### src/rtl/reg_alu_datapath.sv
// Register file + bypass muxes + 8-function ALU datapath.
// Result/flag register drives dout and the controller status flags.
module reg_alu_datapath #(
  parameter int M = 3,
  parameter int N = 8
) (
  input  logic         clk,
  input  logic         rst,
  input  logic [N-1:0] din,
  input  logic [M-1:0] waddr,
  input  logic [M-1:0] ra,
  input  logic [M-1:0] rb,
  input  logic [2:0]   op,
  input  logic         ie,
  input  logic         write,
  input  logic         reada,
  input  logic         readb,
  input  logic         en,
  input  logic         oe,
  input  logic [N-1:0] offset,
  input  logic         bypassa,
  input  logic         bypassb,
  output logic [N-1:0] dout,
  output logic         o_flag,
  output logic         z_flag,
  output logic         n_flag
);

  localparam int          DEPTH = 2 ** M;
  localparam logic [N-1:0] ONE  = N'(1);

  logic [N-1:0] r_rf [DEPTH];
  logic [N-1:0] r_res;
  logic         r_o;
  logic         r_z;
  logic         r_n;

  logic [N-1:0] w_a;
  logic [N-1:0] w_b;
  logic [N-1:0] w_opa;
  logic [N-1:0] w_opb;
  logic [N-1:0] w_alu;
  logic [N-1:0] w_wdata;
  logic         w_ovf;

  // Gated read ports, then immediate bypass onto each operand.
  always_comb begin
    w_a   = reada ? r_rf[ra] : '0;
    w_b   = readb ? r_rf[rb] : '0;
    w_opa = bypassa ? offset : w_a;
    w_opb = bypassb ? offset : w_b;
  end

  // ALU; overflow only meaningful for the arithmetic ops.
  always_comb begin
    w_alu = '0;
    w_ovf = 1'b0;
    unique case (op)
      3'b000: begin
        w_alu = w_opa + w_opb;
        w_ovf = (w_opa[N-1] == w_opb[N-1]) &&
                (w_alu[N-1] != w_opa[N-1]);
      end
      3'b001: begin
        w_alu = w_opa - w_opb;
        w_ovf = (w_opa[N-1] != w_opb[N-1]) &&
                (w_alu[N-1] != w_opa[N-1]);
      end
      3'b010: w_alu = w_opa & w_opb;
      3'b011: w_alu = w_opa | w_opb;
      3'b100: w_alu = w_opa ^ w_opb;
      3'b101: w_alu = ~w_opa;
      3'b110: w_alu = w_opa;
      3'b111: begin
        w_alu = w_opa + ONE;
        w_ovf = !w_opa[N-1] && w_alu[N-1];
      end
    endcase
  end

  assign w_wdata = ie ? din : r_res;

  // Register file write; writeback uses the pre-edge result register.
  always_ff @(posedge clk or negedge rst) begin
    if (!rst) begin
      for (int i = 0; i < DEPTH; i++) r_rf[i] <= '0;
    end else if (write) begin
      r_rf[waddr] <= w_wdata;
    end
  end

  // Result and flags load together when enabled.
  always_ff @(posedge clk or negedge rst) begin
    if (!rst) begin
      r_res <= '0;
      r_o   <= 1'b0;
      r_z   <= 1'b0;
      r_n   <= 1'b0;
    end else if (en) begin
      r_res <= w_alu;
      r_o   <= w_ovf;
      r_z   <= (w_alu == '0);
      r_n   <= w_alu[N-1];
    end
  end

  assign dout   = oe ? r_res : '0;
  assign o_flag = r_o;
  assign z_flag = r_z;
  assign n_flag = r_n;

endmodule

### config.mk
export PLATFORM = asap7
export DESIGN_NAME = reg_alu_datapath
export DESIGN_NICKNAME = d
export VERILOG_FILES = /design/src/rtl/reg_alu_datapath.sv
export SDC_FILE = /design/constraint.sdc
export NUM_CORES = 1
export LEC_CHECK = 0
export BUFFER_PORTS_ARGS = -buffer_cell BUFx2_ASAP7_75t_R
export CELL_PAD_IN_SITES_DETAIL_PLACEMENT = 0
export CELL_PAD_IN_SITES_GLOBAL_PLACEMENT = 2
export CORE_ASPECT_RATIO = 0.7
export CORE_UTILIZATION = 40
export CORNER = BC
export CTS_CLUSTER_DIAMETER = 15
export DETAILED_ROUTE_END_ITERATION = 8
export MAX_ROUTING_LAYER = M5
export PLACE_DENSITY = 0.81
export SYNTH_ARGS = -nofsm -noshare
export SYNTH_HDL_FRONTEND = slang
export SYNTH_SLANG_ARGS = --single-unit
### constraint.sdc
# times in ps, capacitances in fF
create_clock -name clk -period 670 [get_ports clk]
set_clock_uncertainty 5 [all_clocks]
set_input_delay 100.5 -clock clk [delete_from_list [all_inputs] [get_ports clk]]
set_output_delay 100.5 -clock clk [all_outputs]
set_load 10 [all_outputs]
==> metrics.md, run 1 <==
| Metric | Value |
|---|---|
| Max frequency | `2.22 GHz` |
| Crit path required time | `701 ps` |
| Die Y | `14.7 um` |
| Detailed Route WL | `around 2.4 mm` |
| Register area share after synthesis | `between 30% and 40%` |
| GR Layer Usage M3 | `between 15 and 20%` |
| Run status | `completed` |
| Total CTS buffers | `9` |
| Vias in the first global route | `between 6000 and 7000` |
| Gr busiest metal | `M2` |
| Post-CTS Setup Bufs | `0` |
| Die area | `295 sq um` |
| Arrival time at the worst endpoint | `about 480 ps` |
| Detailed Place HPWL | `about 1.8 mm` |
| Mapped cell area | `91.6 sq um` |
| Core area | `~220 sq um` |
| Via Count | `between 7000 and 8000` |
| Worst setup margin | `219 ps` |
| Tightest Pin Transition | `roughly 140 ps` |
| Worst skew pair latency | `between 50 and 60 ps` |
| HP Class | `reg2reg` |
| First-pass GRT wire length | `3.61 mm` |
| Synth area leaders | `DFFASRHQNx1 31%, NAND2x1 11%, OA21x2 8.9%` |
| RSZ-0062 raised after global routing | `no` |
| Yosys cell types | `47` |
| Max Slew Vio Count | `0` |
| Initial Utilization | `40.9%` |
| Synth async-reset ratio | `100%` |
| Die width | `20.1 um` |
| Slew headroom | `57.0%` |
| Max-cap violations | `0` |
| Clk sinks | `74` |
| Maximum buffer depth of the clock tree | `2` |
| GRT Total Usage | `12.9%` |
| H-tree levels | `3` |
| Post-route ant nets | `0` |
| M4 GRT Util | `3.37%` |
| Worst Path Max Fanout | `24` |
| Synth warn | `1` |
| Port Buffer Count | `between 40 and 50` |
| Synthesized instance count | `724` |
| Gpl congestion | `approximately 0.65` |
| CP startpoint kind | `primary input` |
| Pwr/cell area | `6570 nW/um^2` |
| Vias/cell | `8.13` |
| Drt first pass iters | `2` |
| Final nets | `847` |
| N_diodes | `0` |
| Synthesized flop and latch total | `74` |
| Avg Inst Size Synth | `0.127 sq um` |
| Crit share post-route | `67.3%` |
| Yosys top cell area share | `30.6%` |
| Hold_ws | `about 39 ps` |
| Initial DRC count | `195` |
| Grt total ovfl | `0` |
| DRC viols | `0` |
| VDD IR max | `around 0.0013 V` |
| Post-route minimum period | `approximately 450 ps` |
| Avg WL per Cell | `2.66 um` |
| Share of cells above drive strength 1 | `36.4%` |
| Post-place instance area | `96.6 sq um` |
| Synth Flop Type | `DFFASRHQNx1` |
| Worst setup EP type | `register` |
| Clock root buffer | `BUFx4` |
| Largest net degree at the start of global routing | `50` |
| CTS tree | `done` |
| Worst-path clk slew | `19 ps` |
| Util after Layout | `44.0%` |
| Hold buffers post-CTS | `0` |
| Final Hold Vio Count | `0` |
| Leak | `~54 nW` |
| Setup CP Type | `in2reg` |
| # IOs | `49` |
| Dominant cell type by area after synthesis | `DFFASRHQNx1` |
| Leading cell types in the layout, fill and taps excluded | `117 x NAND2x1, 80 x OA21x2, 74 x DFFASRHQNx1, 74 x TIEHIx1, 64 x AND2x2` |
| M2 global-route usage | `25.9%` |
| Synth-to-Final Area Change | `7.56%` |
| Post-route cell area | `98.6 sq um` |
| Most common cell after layout, fill and taps aside | `NAND2x1` |
| Post-CTS sizing | `0` |
| Pre-CTS setup slack | `roughly 170 ps` |
| Final setup fails | `0` |
| Row cnt | `46` |
| Setup TNS | `0 ps` |
==> sequential cells by signal (all words and copies together), names as in the netlist <==
signal,count
o_flag,1
r_res,8
r_rf,64
z_flag,1
==> Yosys cell counts (all sizes together) (4+ instances only) <==
cell type / number
NOR2: 23
AO32: 13
OA211: 37
XOR2: 6
OR2: 8
OR3: 30
AO221: 6
OA22: 4
BUF: 54
AOI21: 4
AOI22: 17
AO21: 62
INV: 51
DFFASRHQN: 74
AND3: 13
AND2: 66
FA: 4
AOI221: 7
AO22: 11
XNOR2: 7
OA21: 80
OAI21: 9
NAND2: 117
MAJ: 6
==> critical path, cell delays in order <==
cell      delay (ps)
BUFx2             35
INVx3             30
AO21x1            24
AOI22x1           11
AO32x1            44
OR2x2             25
FAx1              22
FAx1              27
MAJx2             27
OAI21x1           10
AO221x1           26
AO22x1            21
AOI211x1          19
AND5x2            28
AO32x2            21
==> final cells by class <==
class	count	area, sq um
tap	92	2.68
clock buffer	10	1.15
clock inverter	6	0.787
multi-input combinational	544	56.5
sequential	74	28.1
tie	74	3.24
timing repair buffer	51	3.76
inverter	51	2.41
fill	1176	125
==> where the power goes <==
part	switching, mW	internal, mW	total (mW)
clock network	0.0687	0.0488	0.118
logic	0.140	0.146	0.286
registers	0.0409	0.203	0.244
total	0.250	0.397	0.647
==> path summary, 6_finish.rpt <==
path | start | cells past startpoint | slack, ps | end
max | ra[0] | 15 | 219 | z_flag
min | r_res[1] | 1 | 39 | r_res[1]
max reg2reg | r_rf[48] | 14 | 274 | z_flag
min reg2reg | r_res[1] | 1 | 39 | r_res[1]
max in group asynchronous | rst | 2 | 510 | r_rf[10]
min in group asynchronous | rst | 1 | 53 | r_rf[39]
==> metrics by stage <==
stage | power, mW | cells
after floorplan | 0.494 | 797
after global placement | 0.529 | 886
after detailed placement | 0.530 | 886
after CTS | 0.648 | 902
after global routing | 0.669 | 902
final | 0.647 | 902
==> logic make-up after synthesis <==
kind of cell	Yosys count	synth area share (%)
DFF	74	30.6
buffers and inverters	105	7.70
xor gates and xnor gates	13	2.29
other	1	0.0477
AOI/OAI and AO/OA	259	32.1
adders and majority gates	10	1.75
and+or+nand+nor	262	25.5
==> per-layer routing <==
| layer | vias to the layer above | wire (um) |
|---|---|---|
| M7 | - | 0 |
| M6 | 0 | 0 |
| M5 | 0 | 38 |
| M4 | 49 | 267 |
| M3 | 484 | 1050 |
| M2 | 4201 | 1040 |
| M1 | 2599 | - |
Power figures use the tool's default switching activity.
==> inputs of run 2 (changes only) <==
clock period = 415 ps   (was 670 ps; I/O delays follow)
==> run 2 against run 1 <==
Effect of this change: register-to-register slack worse by 240 ps; clock power is 58% higher; sequential power is 62% higher; highest routed layer unchanged.
==> metrics.md, run 2 (synthesis results as in run 1) <==
| Metric | Value |
|---|---|
| Run status | `completed` |
| Die width | `about 20 um` |
| HP Class | `in2reg` |
| RSZ-0062 raised after global routing | `no` |
| Max FFs per register | `64` |
| Share of cells above drive strength 1 | `approximately two fifths` |
| # IOs | `49` |
| Port Buffer Count | `48` |
| Final Hold Vio Count | `0` |
| Detailed Place HPWL | `1.85 mm` |
| Most common cell after layout, fill and taps aside | `NAND2x1` |
| CTS tree | `done` |
| Sw Ratio | `38.7%` |
| Worst setup EP type | `register` |
| Post-route minimum period | `380 ps` |
| Proportion of power drawn by combinational gates | `roughly 45%` |
| Register area | `~28 sq um` |
| Worst-path clk slew | `21 ps` |
| Die area | `295 sq um` |
| Clock root buffer | `BUFx4` |
| Arrival time at the worst endpoint | `~420 ps` |
| Max stage delay on crit path | `53 ps` |
| Hold buffers post-CTS | `0` |
| Total power draw | `around 1.1 mW` |
| Avg WL per Cell | `2.59 um` |
| Worst Path Max Fanout | `3` |
| VDD IR max | `0.00239 V` |
| Synth-to-Final Area Change | `9.58%` |
| Setup CP Type | `reg2reg` |
| Core area | `224 sq um` |
| Tightest Pin Transition | `between 150 and 200 ps` |
| Slowest cell on the critical path | `DFFASRHQNx1` |
| Maximum buffer depth of the clock tree | `2` |
| Leading cell types in the layout, fill and taps excluded | `117 x NAND2x1, 80 x OA21x2, 74 x DFFASRHQNx1, 74 x TIEHIx1, 64 x AND2x2` |
| Grt total ovfl | `0` |
| Crit-path cells | `NAND2x1 -> OA211x2 -> OR3x1 -> AO32x1 -> OR2x2 -> FAx1 -> FAx1 -> MAJx2 -> OAI21x1 -> AO221x1 -> AO22x1 -> AOI211x1 -> AND5x2 -> AO32x2` |
| N_diodes | `0` |
| Initial Utilization | `a little over 40%` |
| Final setup fails | `0` |
| Via Count | `7282` |
| Max-cap violations | `0` |
| Die Y | `approximately 15 um` |
| GRT Total Usage | `around an eighth` |
| Initial DRC count | `140` |
| Post-CTS Setup Bufs | `0` |
| Clk pwr share | `17.7%` |
| Pint | `around 0.64 mW` |
| Hold_ws | `29.7 ps` |
| Total CTS buffers | `9` |
| Drt first pass iters | `4` |
| CP startpoint kind | `register` |
| Final Non-Filler Cells | `923` |
| Crit share post-route | `around nine tenths` |
| Pwr/cell area | `10500 nW/um^2` |
| First-pass GRT wire length | `3.62 mm` |
| Max frequency | `2.63 GHz` |
| Most frequent CP cell | `FAx1` |
| Vias/cell | `approximately 8` |
| Reg power frac | `37.5%` |
| Reg with most FFs | `r_rf` |
| Crit path required time | `455 ps` |
| Clk sinks | `74` |
| Setup TNS | `0 ps` |
| Vias in the first global route | `6438` |
| Leak | `55.4 nW` |
| Worst skew pair latency | `50 ps` |
| Detailed Route WL | `2.39 mm` |
| Largest net degree at the start of global routing | `52` |
| Post-CTS sizing | `0` |
| Row cnt | `46` |
| FILL cells | `1191` |
| Slew headroom | `41.1%` |
| Cell family with most CP delay | `compound AO/OA/AOI/OAI gates` |
| Regs by FF count | `r_rf: 64 flops, r_res: 8 flops` |
| Max Slew Vio Count | `0` |
| Gpl congestion | `~0.66` |
| Post-place instance area | `98.5 sq um` |
| Final nets | `about 870` |
| H-tree levels | `3` |
| Area of the multi-input gates | `around 56 sq um` |
| Post-route cell area | `100 sq um` |
| Post-route ant nets | `0` |
| WP buf/inv | `0` |
| DRC viols | `0` |
| DP Cell Count | `slightly above 900` |
| P_sw | `between 0.4 and 0.5 mW` |
[run 2: changes by cell type in the layout (fill, tap and decap cells not counted), sizes merged]
cell,before,now
BUF,61,82
[run 2: layout make-up]
type / count / share of cell area [%]
well taps: 92 / 2.67
clock buffers: 10 / 1.09
flip-flops and latches: 74 / 27.9
clock inverters: 6 / 0.799
repair buffers: 72 / 5.63
tie cells: 74 / 3.22
multi-input cells: 544 / 56.3
inverters: 51 / 2.40
[run 2: worst paths after layout]
path                          start        to  slack (ps)  cells after the start
min in group asynchronous       rst  r_rf[59]          33                      1
setup / recovery           r_rf[32]    z_flag          35                     14
hold reg to reg            r_res[1]  r_res[1]          41                      1
hold / removal                   en  r_res[7]          30                      2
setup reg to reg           r_rf[32]    z_flag          35                     14
max in group asynchronous       rst  r_res[2]         290                      2
[run 2: through the flow]
step                worst slack (ps)  util (%)
CTS                             39.4      44.8
floorplan                       7.91         -
detailed placement            -0.177      44.0
global placement                5.68      44.0
global route                    24.9      44.8
finish                          35.3      44.8
[run 2: per-layer routing]
metal / routed length [um] / share of wire (%) / vias to the layer above / global-route usage [%]
M3: 1070 / 45 / 466 / 18.1
M7: 0 / 0 / - / -
M2: 1060 / 44 / 4138 / 26.1
M4: 219 / 9.2 / 37 / 2.37
M6: 0 / 0 / 0 / -
M1: - / - / 2641 / -
M5: 42 / 1.8 / 0 / 1.71
[run 2: power groups by stage]
stage                     registers, mW  clock network [mW]  logic [mW]
after CTS                         0.394               0.191       0.469
after floorplan                   0.388                   0       0.409
after global placement            0.401                   0       0.464
after global routing              0.399               0.198       0.490
after detailed placement          0.401                   0       0.467
final                             0.395               0.186       0.471
==> inputs of run 3 (changes only) <==
--- a/config.mk
+++ b/config.mk
@@ -11,2 +11,3 @@
 export CORE_ASPECT_RATIO = 0.7
+export CORE_MARGIN = 0.75
 export CORE_UTILIZATION = 40
==> constraint.sdc (replaced) <==
# times in ps, capacitances in fF
create_clock -name clk -period 415 [get_ports clk]
set_clock_uncertainty 5 [all_clocks]
set_input_delay 83 -clock clk [delete_from_list [all_inputs] [get_ports clk]]
set_output_delay 83 -clock clk [all_outputs]
set_load 10 [all_outputs]
==> run 3 against run 2 <==
Effect of this change: clock-buffer cell count up 1; die area shrank 5.8%; fmax rose by 1.7%; hold slack worse by 3.7 ps; design area rose by 3.2%; combinational power increased by 4%; non-clock buffer count is 32 higher; core utilization is 1.4 points higher; via count increased by 3.5%; sequential cell count stayed put; final cell count is 3.5% higher; total power rose by 3.3%.
==> metrics.md, run 3 (synthesis results as in run 1) <==
| Metric | Value |
|---|---|
| Gpl congestion | `0.650` |
| # IOs | `49` |
| Max-cap violations | `0` |
| Worst Path Max Fanout | `12` |
| Reg-to-reg endpoint | `z_flag` |
| Clk sinks | `74` |
| Maximum buffer depth of the clock tree | `2` |
| HP Class | `in2async` |
| Post-route cell area | `roughly 100 sq um` |
| Crit path required time | `447 ps` |
| Die area | `roughly 280 sq um` |
| Total CTS buffers | `9` |
| Detailed Route WL | `2.42 mm` |
| Final Hold Vio Count | `0` |
| Setup crit start | `ra[0]` |
| Arrival time at the worst endpoint | `roughly 400 ps` |
| Vias in the first global route | `6587` |
| Leading cell types in the layout, fill and taps excluded | `117 x NAND2x1, 80 x OA21x2, 74 x DFFASRHQNx1, 74 x TIEHIx1, 64 x AND2x2` |
| Clock root buffer | `BUFx4` |
| Most common cell after layout, fill and taps aside | `NAND2x1` |
| Worst-path clk slew | `19 ps` |
| Worst r2r path cells | `14` |
| H-tree levels | `3` |
| Reg2reg start | `r_rf[32]` |
| CTS tree | `done` |
| Core area | `about 220 sq um` |
| Post-CTS sizing | `0` |
| Share of cells above drive strength 1 | `40.3%` |
| Worst setup EP type | `register` |
| Drt first pass iters | `4` |
| Tightest Pin Transition | `123 ps` |
| Final setup fails | `0` |
| Final Non-Filler Cells | `955` |
| Vias/cell | `7.89` |
| Max Slew Vio Count | `0` |
| Initial DRC count | `166` |
| Regs by FF count | `r_rf: 64 flops, r_res: 8 flops` |
| Setup CP Type | `in2reg` |
| Pwr/cell area | `10500 nW/um^2` |
| Avg WL per Cell | `2.53 um` |
| R2R Setup Slk | `~53 ps` |
| Crit share post-route | `90.0%` |
| Post-place instance area | `101 sq um` |
| Final nets | `900` |
| Detailed Place HPWL | `between 1.5 and 2 mm` |
| Initial Utilization | `40.9%` |
| Slew headroom | `61.5%` |
| Post-CTS Setup Bufs | `0` |
| Reg with most FFs | `r_rf` |
| CP startpoint kind | `primary input` |
| Grt total ovfl | `0` |
| Die width | `19.6 um` |
| VDD IR max | `0.00272 V` |
| Max FFs per register | `between 60 and 70` |
| Row cnt | `46` |
| GRT Total Usage | `~14%` |
| DRC viols | `0` |
| Die Y | `approximately 14 um` |
| N_diodes | `0` |
| First-pass GRT wire length | `3.66 mm` |
| Via Count | `7538` |
| Synth-to-Final Area Change | `13.1%` |
| Hold buffers post-CTS | `0` |
| Worst skew pair latency | `approximately 49 ps` |
| Post-route minimum period | `373 ps` |
| Max frequency | `~2.7 GHz` |
| Largest net degree at the start of global routing | `67` |
| Worst setup endpoint | `z_flag` |
| Util after Layout | `46.3%` |
| Post-route ant nets | `0` |
| DP Cell Count | `939` |
| Leak | `58.2 nW` |
| RSZ-0062 raised after global routing | `no` |
| Port Buffer Count | `48` |
| Run status | `completed` |
==> run 3: changes by cell type in the layout (fill, tap and decap cells not counted), sizes merged <==
| cell | before | now |
|---|---|---|
| INV | 56 | 55 |
| BUF | 82 | 115 |
==> run 3: metal layers <==
layer,GRT usage (%),routed length (um)
M7,-,0
M2,28.3,1080
M5,1.59,31
M3,19.1,1050
M4,3.65,259
M6,-,0
==> run 3: critical path, stage by stage <==
cell	delay (ps)
BUFx2	24
BUFx3	26
AND2x4	16
AO21x1	17
AOI22x1	12
AOI22x1	18
INVx6	10
FAx1	22
FAx1	25
MAJx2	25
OAI21x1	9
AO221x1	26
AO22x1	21
AOI211x1	18
AND5x2	27
AO32x2	20
==> run 3: stage by stage <==
stage	power (mW)	TNS, ps	hold WS, ps	worst slack (ps)
after floorplan	0.797	-10.9	35.8	-10.9
after global placement	0.881	-5.16	40.7	-4.84
after detailed placement	0.884	-11.9	40.6	-6.87
after CTS	1.09	0	22.9	46.1
after global routing	1.12	0	21.6	37.1
final	1.09	0	26.0	41.7
==> run 3: worst min-delay path by stage <==
| stage | startpoint | to | slack, ps | cells past startpoint |
|---|---|---|---|---|
| floorplan | r_res[1] | r_res[1] | 36 | 1 |
| global placement | r_res[1] | r_res[1] | 41 | 1 |
| detailed placement | r_res[0] | r_res[0] | 41 | 1 |
| CTS | rst | r_rf[58] | 23 | 1 |
| global route | rst | r_rf[58] | 22 | 1 |
| finish | rst | r_rf[58] | 26 | 1 |
==> run 3: power by group <==
part	switching [mW]	internal, mW
sequential	0.0649	0.328
combinational	0.233	0.256
clock	0.111	0.0942
==> run 3: area by class of cell <==
class | instances | area (sq um)
fillers | 1178 | 120
multi-input cells | 544 | 56.5
flip-flops and latches | 74 | 28.1
repair buffers | 104 | 8.63
tie cells | 74 | 3.24
well taps | 92 | 2.68
inverters | 51 | 2.41
clock buffers | 11 | 1.39
clock inverters | 5 | 0.729
